[src/rtl/pipe_pkg.sv]
// rtl/pipe_pkg.sv - shared types and constants for the pipeline hazard controller
package pipe_pkg;

    localparam int REG_AW_DEFAULT = 3;

    typedef enum logic {
        RUN      = 1'b0,
        MUL_BUSY = 1'b1
    } state_t;

    localparam logic [1:0] FWD_REG   = 2'd0;
    localparam logic [1:0] FWD_EXMEM = 2'd1;
    localparam logic [1:0] FWD_MEMWB = 2'd2;

    typedef struct packed {
        logic                      valid;
        logic [REG_AW_DEFAULT-1:0] rd;
        logic                      wr;
        logic                      load;
        logic                      mul;
    } stage_t;

    localparam stage_t STAGE_NOP = '0;

endpackage

[src/rtl/fwd_unit.sv]
// rtl/fwd_unit.sv - operand forward-select comparator for one EX source
module fwd_unit
    import pipe_pkg::*;
(
    input  logic [REG_AW_DEFAULT-1:0] rs,
    input  stage_t                    mem,
    input  stage_t                    wb,
    output logic [1:0]                sel
);

    // A load in MEM has no ALU result yet, so only MEM/WB can supply it.
    always_comb begin
        sel = FWD_REG;
        if (mem.valid && mem.wr && !mem.load && (mem.rd == rs)) begin
            sel = FWD_EXMEM;
        end else if (wb.valid && wb.wr && (wb.rd == rs)) begin
            sel = FWD_MEMWB;
        end
    end

endmodule

[src/rtl/hazard_controller.sv]
// rtl/hazard_controller.sv - stall, flush, MUL hold and forwarding control for a 5-stage pipeline
module hazard_controller
    import pipe_pkg::*;
#(
    parameter int REG_AW  = REG_AW_DEFAULT,
    parameter int MUL_LAT = 3,
    parameter int PCNT_W  = 16
) (
    input  logic              clk,
    input  logic              reset,
    input  logic              id_valid,
    input  logic [REG_AW-1:0] id_rs1,
    input  logic [REG_AW-1:0] id_rs2,
    input  logic              id_use_rs1,
    input  logic              id_use_rs2,
    input  logic [REG_AW-1:0] id_rd,
    input  logic              id_wr,
    input  logic              id_load,
    input  logic              id_mul,
    input  logic              ex_branch_taken,
    output logic              pc_stall,
    output logic              if_id_stall,
    output logic              if_id_flush,
    output logic              id_ex_bubble,
    output logic              ex_hold,
    output logic              ex_mem_bubble,
    output logic [1:0]        fwd_a,
    output logic [1:0]        fwd_b,
    output logic [PCNT_W-1:0] stall_cnt,
    output logic [PCNT_W-1:0] flush_cnt
);

    localparam logic [3:0] MUL_LOAD = (MUL_LAT > 1) ? 4'(MUL_LAT - 2) : 4'd0;
    localparam logic [PCNT_W-1:0] CNT_MAX = '1;

    state_t            state, next_state;
    logic [3:0]        mul_cnt;
    stage_t            ex_st, mem_st, wb_st;
    logic [REG_AW-1:0] ex_rs1, ex_rs2;
    logic              branch, load_use;

    always_ff @(posedge clk or posedge reset) begin
        if (reset) begin
            state <= RUN;
        end else begin
            state <= next_state;
        end
    end

    // Branch squashes the dependent ID instruction, so it outranks load-use.
    always_comb begin
        next_state    = state;
        pc_stall      = 1'b0;
        if_id_stall   = 1'b0;
        if_id_flush   = 1'b0;
        id_ex_bubble  = 1'b0;
        ex_hold       = 1'b0;
        ex_mem_bubble = 1'b0;
        branch        = !reset && (state == RUN) && ex_branch_taken;
        load_use      = !reset && id_valid && ex_st.valid && ex_st.load && ex_st.wr &&
                        ((id_use_rs1 && (ex_st.rd == id_rs1)) ||
                         (id_use_rs2 && (ex_st.rd == id_rs2)));
        if (reset) begin
            next_state = RUN;
        end else if (state == MUL_BUSY) begin
            pc_stall      = 1'b1;
            if_id_stall   = 1'b1;
            ex_hold       = 1'b1;
            ex_mem_bubble = 1'b1;
            if (mul_cnt == 4'd0) begin
                next_state = RUN;
            end
        end else begin
            if (branch) begin
                if_id_flush  = 1'b1;
                id_ex_bubble = 1'b1;
            end else if (load_use) begin
                pc_stall     = 1'b1;
                if_id_stall  = 1'b1;
                id_ex_bubble = 1'b1;
            end
            if (ex_st.valid && ex_st.mul && (MUL_LAT > 1)) begin
                next_state = MUL_BUSY;
            end
        end
    end

    always_ff @(posedge clk or posedge reset) begin
        if (reset) begin
            mul_cnt   <= 4'd0;
            ex_st     <= STAGE_NOP;
            mem_st    <= STAGE_NOP;
            wb_st     <= STAGE_NOP;
            ex_rs1    <= '0;
            ex_rs2    <= '0;
            stall_cnt <= '0;
            flush_cnt <= '0;
        end else begin
            if (state != MUL_BUSY) begin
                if (id_ex_bubble || !id_valid) begin
                    ex_st <= STAGE_NOP;
                end else begin
                    ex_st <= stage_t'{valid: 1'b1, rd: id_rd, wr: id_wr,
                                      load: id_load, mul: id_mul};
                end
                ex_rs1 <= id_rs1;
                ex_rs2 <= id_rs2;
                mem_st <= ex_mem_bubble ? STAGE_NOP : ex_st;
                wb_st  <= mem_st;
            end
            if ((state == RUN) && (next_state == MUL_BUSY)) begin
                mul_cnt <= MUL_LOAD;
            end else if ((state == MUL_BUSY) && (mul_cnt != 4'd0)) begin
                mul_cnt <= mul_cnt - 4'd1;
            end
            if (pc_stall && (stall_cnt != CNT_MAX)) begin
                stall_cnt <= stall_cnt + 1'b1;
            end
            if (branch && (flush_cnt != CNT_MAX)) begin
                flush_cnt <= flush_cnt + 1'b1;
            end
        end
    end

    fwd_unit u_fwd_a (
        .rs  (ex_rs1),
        .mem (mem_st),
        .wb  (wb_st),
        .sel (fwd_a)
    );

    fwd_unit u_fwd_b (
        .rs  (ex_rs2),
        .mem (mem_st),
        .wb  (wb_st),
        .sel (fwd_b)
    );

endmodule

[config.mk]
export PLATFORM = ihp-sg13g2
export DESIGN_NAME = hazard_controller
export DESIGN_NICKNAME = d
export VERILOG_FILES = /design/src/rtl/pipe_pkg.sv /design/src/rtl/fwd_unit.sv /design/src/rtl/hazard_controller.sv
export SDC_FILE = /design/constraint.sdc
export NUM_CORES = 1
export LEC_CHECK = 0
export ABC_AREA = 1
export BUFFER_PORTS_ARGS = -buffer_cell sg13g2_buf_4
export CAP_MARGIN = 5
export CORE_ASPECT_RATIO = 1.5
export CORE_UTILIZATION = 51
export CTS_CLUSTER_DIAMETER = 60
export DETAILED_ROUTE_END_ITERATION = 10
export HOLD_SLACK_MARGIN = 0.1
export PLACE_DENSITY = 0.78
export SYNTH_ARGS = -nofsm -noshare
export SYNTH_HDL_FRONTEND = slang
export SYNTH_SLANG_ARGS = --single-unit
[constraint.sdc]
create_clock -name clk -period 1.7 [get_ports clk]
set_input_delay 0 -clock clk [delete_from_list [all_inputs] [get_ports clk]]
set_output_delay 0 -clock clk [all_outputs]
set_load 0.05 [all_outputs]
==> metrics.yaml, run 1 <==
crit_slowest_cell: "dlygate4sd3_1"
synth_warnings: 1
cts_sinks: 61
pwr-share-seq_pct: 54.1
hold_depth: 4
critPathLaunchType: "register"
pre_cts_ws_ns: 0.0585
switching_share_pct: 21.8
fmax_mhz: 621
rows: 34
p_switching_uw: 913
cts_tree: "done"
maxCapViolations: 0
final_hold_viol_count: 0
post-route-cell-area_mm2: 0.00783
pwr-share-clk_pct: 29.1
wl_metal3_um: 4020
postRouteAntennaNets: 0
metal2Wirelength_um: 6770
power.density_mw_per_mm2: 535
power.internal_uw: 3270
layout_min_cycle_time_ns: 1.61
drv_fanout: 1
netlist_instances: 354
finClkSkew_ns: 0.00565
dr_wl_metal4_um: 441
peakVddDrop_mv: 5.70
wire_per_inst_um: 21.9
crit_chain: "xor2_1 > nor2_1 > nand4_1 > o21ai_1 > nand3_1 > buf_2 > nand4_1 > buf_4 > buf_1 > o21ai_1 > dlygate4sd3_1"
io_buffer_count: 59
crit_path_max_fanout: 7
area_delta_synth_final_pct: 36.3
io_pins: 60
power_frac_comb_pct: 16.8
die_y_um: 165
syn_nets: 372
ys_ff_latch: 61
grt_pass1_vias: 2794
crit_required_ns: 1.91
rr_worst_depth: 11
power_uw: 4190
worstSetupEndpointType: "register"
dieWidth_um: 122
grt_pass1_wl_um: 17700
finalWirelength_um: 11200
die_area_mm2: 0.0201
p_leak_uw: 0.265
dr.pass1.iters: 4
cts_buffers: 17
violations: "fanout limit"
core_region_area_mm2: 0.0110
worstPathArrival_ns: 1.82
path_class: "reg2reg"
grt_start_max_net_pins: 17
cts_buffer_depth: 2
htreeDepth: 4
start_util_pct: 52.0
synth_cell_types: 24
nets: 519
syn_avg_cell_area_um2: 16.2
antenna_found_initial: 0
vias: 2926
placed_cell_area_mm2: 0.00675
grtUsageTotal_pct: 8.02
drt-vias-per-instance: 5.70
nWellTaps: 0
gp_congestion: 0.502
cpPeakStageDelay_ns: 0.38
syn-cell-area_mm2: 0.00574
diodes: 0
finalCoreUtilization_pct: 70.9
slew_viol_final: 0
max-slew-margin-rel_pct: 89.0
hold_path.class: "in2reg"
grt_overflow: 0
clkTransAtPathRegs_ns: 0.03
initialDrtViolationCount: 170
routed.top_layer: "Metal4"
worst-slew-pin-transition_ns: 0.276
fin_ws_ns: 0.0908
drc: 0
hpwl_um: 8090
rsz0062_at_grt: "yes"
layout_common_cells: "64 x nand2_1, 62 x buf_1, 60 x buf_4"
drive_gt1_share_pct: 22.0
clk_latency_ns: 0.33
setup_viol: 0
yosysSeqAreaShare_pct: 52.1
cts-root-buf: "buf_4"
fin_crit_sh_pct: 94.7
mostFrequentLayoutCell: "nand2_1"
outcome: "complete, but fails checks"
==> cell usage after synthesis <==
cell / count / area share [%]
xor2_1: 18 / 4.6
nand2_1: 69 / 8.7
buf_8: 1 / 0.41
nand4_1: 5 / 0.95
buf_1: 7 / 0.88
nor4_1: 4 / 0.76
nand3_1: 51 / 8.1
a22oi_1: 1 / 0.19
a21oi_1: 6 / 0.95
mux2_1: 10 / 3.2
nor2_1: 13 / 1.6
nand2_2: 2 / 0.38
dfrbpq_1: 61 / 52
inv_1: 33 / 3.1
nand2b_1: 4 / 0.63
nor3_1: 5 / 0.79
nor2b_2: 5 / 1.1
nand3b_1: 2 / 0.44
nor2b_1: 7 / 1.1
buf_4: 3 / 0.76
buf_2: 2 / 0.32
o21ai_1: 26 / 4.1
xnor2_1: 16 / 4.0
nor3_2: 3 / 0.85
==> timing repair <==
action | CTS | global route
setup buffers | 3 | 26
gates resized for setup | 1 | 14
hold buffers | 22 | 0
hold endpoints to repair | 25 | 0
setup endpoints to repair | 2 | 37
gates cloned | 0 | 0
pin swaps | 2 | 13
==> routing by layer <==
metal | vias to the layer above | global-route usage (%)
Metal1 | 1519 | -
Metal2 | 1319 | 23.0
Metal3 | 88 | 10.4
Metal4 | 0 | 0.0465
Metal5 | - | 0
==> cells by family after synthesis <==
| kind of cell | Yosys count | share of synthesized area, % |
|---|---|---|
| xor+xnor | 34 | 8.60 |
| flops | 61 | 52.1 |
| simple gates | 170 | 25.4 |
| mux | 10 | 3.16 |
| compound gates | 33 | 5.25 |
| buf+inv | 46 | 5.50 |
==> worst max-delay path, delay by kind of cell (launching register included) <==
family	cells	cell delay, ns
simple gates	4	0.38
xor+xnor	1	0.10
buf+inv	4	0.67
compound gates	2	0.13
flops	1	0.20
==> state kept, by name (all words and copies together), names as in the netlist <==
name / flops
state: 1
wb_st: 5
ex_st: 7
mul_cnt: 4
mem_st: 6
stall_cnt: 16
ex_rs1: 3
ex_rs2: 3
flush_cnt: 16
==> through the flow <==
stage | cells | hold slack, ns | TNS, ns
finish | 513 | 0.224 | 0
floorplan | 354 | 0.0994 | -0.172
global placement | 434 | 0.167 | 0
global route | 513 | 0.226 | -0.358
CTS | 490 | 0.227 | 0
detailed placement | 434 | 0.168 | 0
==> power by group through the flow <==
stage | clock network, uW | logic (uW) | registers, uW
global route | 1310 | 762 | 2280
finish | 1220 | 703 | 2270
detailed placement | 0 | 606 | 2300
CTS | 1240 | 644 | 2280
floorplan | 0 | 283 | 2400
global placement | 0 | 593 | 2290
==> final timing paths <==
check / from / endpoint / slack (ns)
worst max register to register: ex_st[3] / ex_st[4] / 0.09
max in group asynchronous: reset / flush_cnt[3] / 0.45
worst max-delay path: ex_st[3] / ex_st[4] / 0.09
worst min register to register: mul_cnt[3] / mul_cnt[3] / 0.28
worst min-delay path: id_wr / ex_st[2] / 0.22
min in group asynchronous: reset / ex_st[3] / 0.29
==> cell type report <==
type | count | area (um2)
clock inverters | 3 | 16.3
multi-input cells | 247 | 2450
inverters | 33 | 183
flip-flops and latches | 61 | 3000
clock buffers | 28 | 472
repair buffers | 141 | 1700
fillers | 501 | 3220
Power figures use the tool's default switching activity.
==> inputs of run 2 (changes only) <==
Settings changed: ABC_AREA 1 to default, CORE_UTILIZATION 51 to 50, HOLD_SLACK_MARGIN 0.1 to default.
==> run 2 against run 1 <==
The flow still finishes with violations (fanout limit). Synthesized cell count decreased by 28%. Largest cell class unchanged. Worst setup slack better by 0.15 ns. Core utilization down 4.3 points. Largest power group unchanged.
==> metrics.yaml, run 2 <==
cts_sinks: 61  # unchanged
final_hold_viol_count: 0  # unchanged
clk_latency_ns: 0.32  # was 0.33 ns
grt_pass1_wl_um: 14400  # was 17700 um
ys_ff_latch: 61  # unchanged
path_class: "reg2reg"  # unchanged
post-route-cell-area_mm2: 0.00665  # was 0.00783 mm2
netlist_instances: 254  # was 354
synth_common_cells: "61 x dfrbpq_1, 29 x xnor2_1, 19 x mux2_1"  # was 69 x nand2_1, 61 x dfrbpq_1, 51 x nand3_1
clkTransAtPathRegs_ns: 0.03  # about the same
finClkSkew_ns: 0.00281  # was 0.00565 ns
wire_per_inst_um: 25.0  # was 21.9 um
cts-root-buf: "buf_4"  # unchanged
power_frac_comb_pct: 14.7  # was 16.8%
placed_cell_area_mm2: 0.00603  # was 0.00675 mm2
grt_pass1_vias: 2221  # was 2794
tns_ns: 0  # unchanged
syn_avg_cell_area_um2: 20.4  # was 16.2 um2
reg.largest.list: "flush_cnt (16), stall_cnt (16), ex_st (7)"  # unchanged
postRouteAntennaNets: 0  # unchanged
initialDrtViolationCount: 83  # was 170
gp_congestion: 0.522  # was 0.502
drc: 0  # unchanged
die_area_mm2: 0.0188  # was 0.0201 mm2
rows: 32  # was 34
worstPathArrival_ns: 1.66  # was 1.82 ns
drt-vias-per-instance: 5.83  # was 5.70
grtUsageTotal_pct: 6.94  # was 8.02%
drive_gt1_share_pct: 23.0  # was 22.0%
slew_viol_final: 0  # unchanged
outcome: "complete, but fails checks"  # unchanged
hold_path.class: "in2reg"  # unchanged
max-slew-margin-rel_pct: 90.7  # was 89.0%
cts_buffers: 17  # unchanged
io_buffer_count: 59  # unchanged
drv_fanout: 1  # unchanged
p_switching_uw: 821  # was 913 uW
cts_tree: "done"  # unchanged
synth_area_leader_cell: "dfrbpq_1"  # unchanged
htreeDepth: 4  # unchanged
p_leak_uw: 0.257  # was 0.265 uW
layout_min_cycle_time_ns: 1.46  # was 1.61 ns
maxCapViolations: 0  # unchanged
power.internal_uw: 3140  # was 3270 uW
switching_share_pct: 20.7  # was 21.8%
pwr-share-seq_pct: 57.7  # was 54.1%
vias: 2051  # was 2926
yosysMostFrequentCell: "dfrbpq_1"  # was nand2_1
pwr-share-clk_pct: 27.6  # was 29.1%
dr.pass1.iters: 4  # unchanged
area_delta_synth_final_pct: 28.7  # was 36.3%
critPathLaunchType: "register"  # unchanged
yosysSeqAreaShare_pct: 57.8  # was 52.1%
finalWirelength_um: 8800  # was 11200 um
layout_common_cells: "61 x dfrbpq_1, 60 x buf_4, 29 x xnor2_1"  # was 64 x nand2_1, 62 x buf_1, 60 x buf_4
rsz0062_at_grt: "no"  # was yes
syn_nets: 272  # was 372
dieWidth_um: 118  # was 122 um
mostFrequentLayoutCell: "dfrbpq_1"  # was nand2_1
synth_flop_cell: "dfrbpq_1"  # unchanged
diodes: 0  # unchanged
peakVddDrop_mv: 6.29  # was 5.70 mV
antenna_found_initial: 0  # unchanged
core_region_area_mm2: 0.00999  # was 0.0110 mm2
ctsResizeCount: 0  # was 1
fmax_mhz: 685  # was 621 MHz
start_util_pct: 51.8  # was 52.0%
setup_viol: 0  # unchanged
synth_top_area_share_pct: 57.8  # was 52.1%
cts_buffer_depth: 2  # unchanged
grt_overflow: 0  # unchanged
io_pins: 60  # unchanged
violations: "fanout limit"  # unchanged
grt_start_max_net_pins: 17  # unchanged
power_uw: 3960  # was 4190 uW
synth_warnings: 1  # unchanged
crit_required_ns: 1.91  # about the same
hpwl_um: 6780  # was 8090 um
fillers: 485  # was 501
die_y_um: 160  # was 165 um
power.density_mw_per_mm2: 596  # was 535 mW/mm2
crit_path_max_fanout: 8  # was 7
fin_crit_sh_pct: 85.8  # was 94.7%
worstSetupEndpointType: "register"  # unchanged
nWellTaps: 0  # unchanged
nets: 369  # was 519
synthTopCellsByArea: "dfrbpq_1 58%, xnor2_1 8.1%, mux2_1 6.7%, xor2_1 4.5%, nand4_1 2.5%"  # was dfrbpq_1 52%, nand2_1 8.7%, nand3_1 8.1%, xor2_1 4.6%, o21ai_1 4.1%
syn-cell-area_mm2: 0.00517  # was 0.00574 mm2
synth_cell_types: 27  # was 24
worst-slew-pin-transition_ns: 0.234  # was 0.276 ns
## run 2: cell count changes in the layout (fill, tap and decap cells not counted), sizes merged, moves of 6 or more
cell,before,now
buf,149,91
nand2,71,15
nand3,51,13
o21ai,26,9
inv,36,20
xnor2,16,29
mux2,10,19
dlygate4sd3,20,13
nand4,5,12
nor2b,12,5
a22oi,1,7
and2,0,6
## run 2: path summary, 6_finish.rpt
kind                       slack, ns             to  cells after the start    startpoint
max                             0.24   stall_cnt[4]                      7      ex_st[4]
min                             0.11       ex_st[6]                      5      id_valid
max reg2reg                     0.24   stall_cnt[4]                      7      ex_st[4]
min reg2reg                     0.29   flush_cnt[5]                      1  flush_cnt[5]
max in group asynchronous       0.42  flush_cnt[11]                      7         reset
min in group asynchronous       0.47     mul_cnt[0]                      4         reset
## run 2: routing by layer
layer	up-vias	track usage [%]	wire length [um]
Metal1	1114	-	-
Metal2	898	19.2	5180
Metal3	39	9.67	3390
Metal4	0	0	223
Metal5	-	0	0
## run 2: timing repair
action,4_1_cts,5_1_grt
setup buffers,0,0
endpoints found under the hold margin,13,0
hold buffers,13,0
endpoints found under the setup margin,0,0
## run 2: stage by stage
stage               hold slack (ns)  worst slack [ns]  utilization (%)  instances
finish                        0.114             0.241             66.6        352
global route                  0.126             0.120             66.6        352
CTS                           0.101             0.253             66.6        352
detailed placement            0.192             0.274             60.4        319
global placement              0.191             0.342             60.4        319
floorplan                     0.121             0.178                -        254
## run 2: cell type report
| type | count | area, um2 | area share (%) |
|---|---|---|---|
| sequential | 61 | 2990 | 44.9 |
| multi-input combinational | 167 | 1980 | 29.8 |
| timing repair buffer | 87 | 1180 | 17.7 |
| clock buffer | 17 | 392 | 5.89 |
| inverter | 17 | 94.3 | 1.42 |
| clock inverter | 3 | 16.3 | 0.245 |
## run 2: power by group through the flow
stage / registers [uW] / logic, uW / clock network [uW]
floorplan: 2430 / 216 / 0
global placement: 2300 / 553 / 0
detailed placement: 2300 / 564 / 0
CTS: 2290 / 587 / 1110
global route: 2310 / 622 / 1170
finish: 2290 / 581 / 1100
## run 2: kinds of logic (layout without fill, tap and decap cells)
group	count (synthesis)	count (layout)	share of synthesized area [%]
flops	61	61	57.8
xor+xnor	45	45	12.6
buf+inv	26	124	3.83
mux	19	19	6.67
simple gates	81	81	14.7
compound gates	22	22	4.38
## run 2: worst max-delay path: stages (launching register included)
cell	delay, ns
dfrbpq_1	0.23
xnor2_1	0.12
nand4_1	0.16
a21o_1	0.16
a22oi_1	0.21
buf_2	0.19
nand4_1	0.15
xnor2_1	0.12
==> inputs of run 3 (changes only) <==
Settings changed: MAX_ROUTING_LAYER from default to Metal4.
==> run 3 against run 2 <==
The run still ends with fanout limit unresolved. Sequential power hardly changed. Routed wire length rose by 0.34%. Power is essentially flat. Sequential cell count stayed put. Critical path type unchanged.
==> metrics.yaml, run 3 (same netlist as run 2, synthesis figures left out) <==
outcome: "complete, but fails checks"  # unchanged
violations: "fanout limit"  # unchanged
cts-root-buf: "buf_4"  # unchanged
grt_pass1_vias: 2247  # was 2221
rsz0062_at_grt: "no"  # unchanged
worst-slew-pin-transition_ns: 0.246  # was 0.234 ns
diodes: 0  # unchanged
clkTransAtPathRegs_ns: 0.03  # about the same
antenna_found_initial: 0  # unchanged
power.density_mw_per_mm2: 596  # about the same
grt_start_max_net_pins: 17  # unchanged
drv_fanout: 1  # unchanged
crit_required_ns: 1.91  # about the same
fillers: 485  # unchanged
post-place-cells: 319  # unchanged
postCtsSetupBuffers: 0  # unchanged
grt_pass1_wl_um: 14400  # about the same
nets: 369  # unchanged
mostFrequentLayoutCell: "dfrbpq_1"  # unchanged
wl_metal3_um: 3450  # was 3390 um
placed_cell_area_mm2: 0.00603  # unchanged
power_uw: 3960  # about the same
finClkSkew_ns: 0.00224  # was 0.00281 ns
critPathLaunchType: "register"  # unchanged
drive_gt1_share_pct: 23.0  # unchanged
peakVddDrop_mv: 6.27  # was 6.29 mV
clk_latency_ns: 0.33  # was 0.32 ns
io_pins: 60  # unchanged
dr_wl_metal4_um: 141  # was 223 um
initialDrtViolationCount: 83  # unchanged
worstPathArrival_ns: 1.68  # was 1.66 ns
core_region_area_mm2: 0.00999  # unchanged
fin_crit_sh_pct: 86.7  # was 85.8%
htreeDepth: 4  # unchanged
nWellTaps: 0  # unchanged
cts_buffers: 17  # unchanged
dieWidth_um: 118  # unchanged
metal2Wirelength_um: 5240  # was 5180 um
reg.largest.list: "flush_cnt (16), stall_cnt (16), ex_st (7)"  # unchanged
hpwl_um: 6780  # unchanged
path_class: "reg2reg"  # unchanged
drt-vias-per-instance: 5.80  # was 5.83
dr.pass1.iters: 4  # unchanged
layout_common_cells: "61 x dfrbpq_1, 60 x buf_4, 29 x xnor2_1"  # unchanged
die_y_um: 160  # unchanged
rr_worst_depth: 7  # unchanged
cts_sinks: 61  # unchanged
post-route-cell-area_mm2: 0.00665  # unchanged
finalWirelength_um: 8830  # was 8800 um
hold_depth: 5  # unchanged
tns_ns: 0  # unchanged
slew_viol_final: 0  # unchanged
vias: 2041  # was 2051
final_cell_count_no_fill: 352  # unchanged
hold_path.class: "in2reg"  # unchanged
io_buffer_count: 59  # unchanged
fmax_mhz: 679  # was 685 MHz
gp_congestion: 0.650  # was 0.522
area_delta_synth_final_pct: 28.7  # unchanged
postRouteAntennaNets: 0  # unchanged
maxCapViolations: 0  # unchanged
drc: 0  # unchanged
setup_viol: 0  # unchanged
rows: 32  # unchanged
final_hold_viol_count: 0  # unchanged
die_area_mm2: 0.0188  # unchanged
grt_overflow: 0  # unchanged
grtUsageTotal_pct: 9.62  # was 6.94%
pre_cts_ws_ns: 0.274  # unchanged
cts_buffer_depth: 2  # unchanged
layout_min_cycle_time_ns: 1.47  # was 1.46 ns
p_leak_uw: 0.257  # unchanged
wire_per_inst_um: 25.1  # was 25.0 um
worstSetupEndpointType: "register"  # unchanged
crit_path_max_fanout: 8  # unchanged
fin_ws_ns: 0.227  # was 0.241 ns
cts_tree: "done"  # unchanged
start_util_pct: 51.8  # unchanged
max-slew-margin-rel_pct: 90.2  # was 90.7%
-- run 3: final timing paths --
path,start,slack [ns],endpoint
worst max-delay path,ex_st[3],0.23,stall_cnt[4]
min in group asynchronous,reset,0.47,mul_cnt[0]
worst min-delay path,id_valid,0.11,ex_st[6]
worst max register to register,ex_st[3],0.23,stall_cnt[4]
max in group asynchronous,reset,0.43,flush_cnt[11]
worst min register to register,flush_cnt[5],0.29,flush_cnt[5]
-- run 3: cell type report --
class | instances | area [um2] | area share (%)
Timing Repair Buffer | 87 | 1180 | 17.7
Inverter | 17 | 94.3 | 1.42
Clock inverter | 3 | 16.3 | 0.245
Sequential cell | 61 | 2990 | 44.9
Multi-Input combinational cell | 167 | 1980 | 29.8
Clock buffer | 17 | 392 | 5.89
-- run 3: repair_timing --
item	in CTS	in global routing
gates resized for setup	0	0
hold buffers	13	0
hold endpoints to repair	13	0
-- run 3: per-layer routing --
layer   vias to the layer above  GRT usage [%]  share of wire (%)
Metal1                     1115              -                  -
Metal3                       24           9.75                 39
Metal5                        -              -                  0
Metal2                      902           19.1                 59
Metal4                        0              0                1.6
-- run 3: through the flow --
stage          hold slack, ns  util (%)
3_5_place_dp            0.192      60.4
5_1_grt                 0.127      66.6
6_report                0.106      66.6
4_1_cts                 0.101      66.6
3_3_place_gp            0.191      60.4
2_1_floorplan           0.121         -
-- run 3: power by group --
| part | switching, uW | internal, uW | total, uW |
|---|---|---|---|
| clock network | 385 | 712 | 1100 |
| logic | 319 | 262 | 581 |
| registers | 118 | 2170 | 2290 |
| total | 822 | 3140 | 3960 |
-- run 3: worst max-delay path, stage by stage (launching register included) --
cell and delay (ns):
dfrbpq_1 0.22, xnor2_1 0.11, nand4_1 0.17, a21o_1 0.18, a22oi_1 0.22, buf_2 0.19
nand4_1 0.16, xnor2_1 0.12
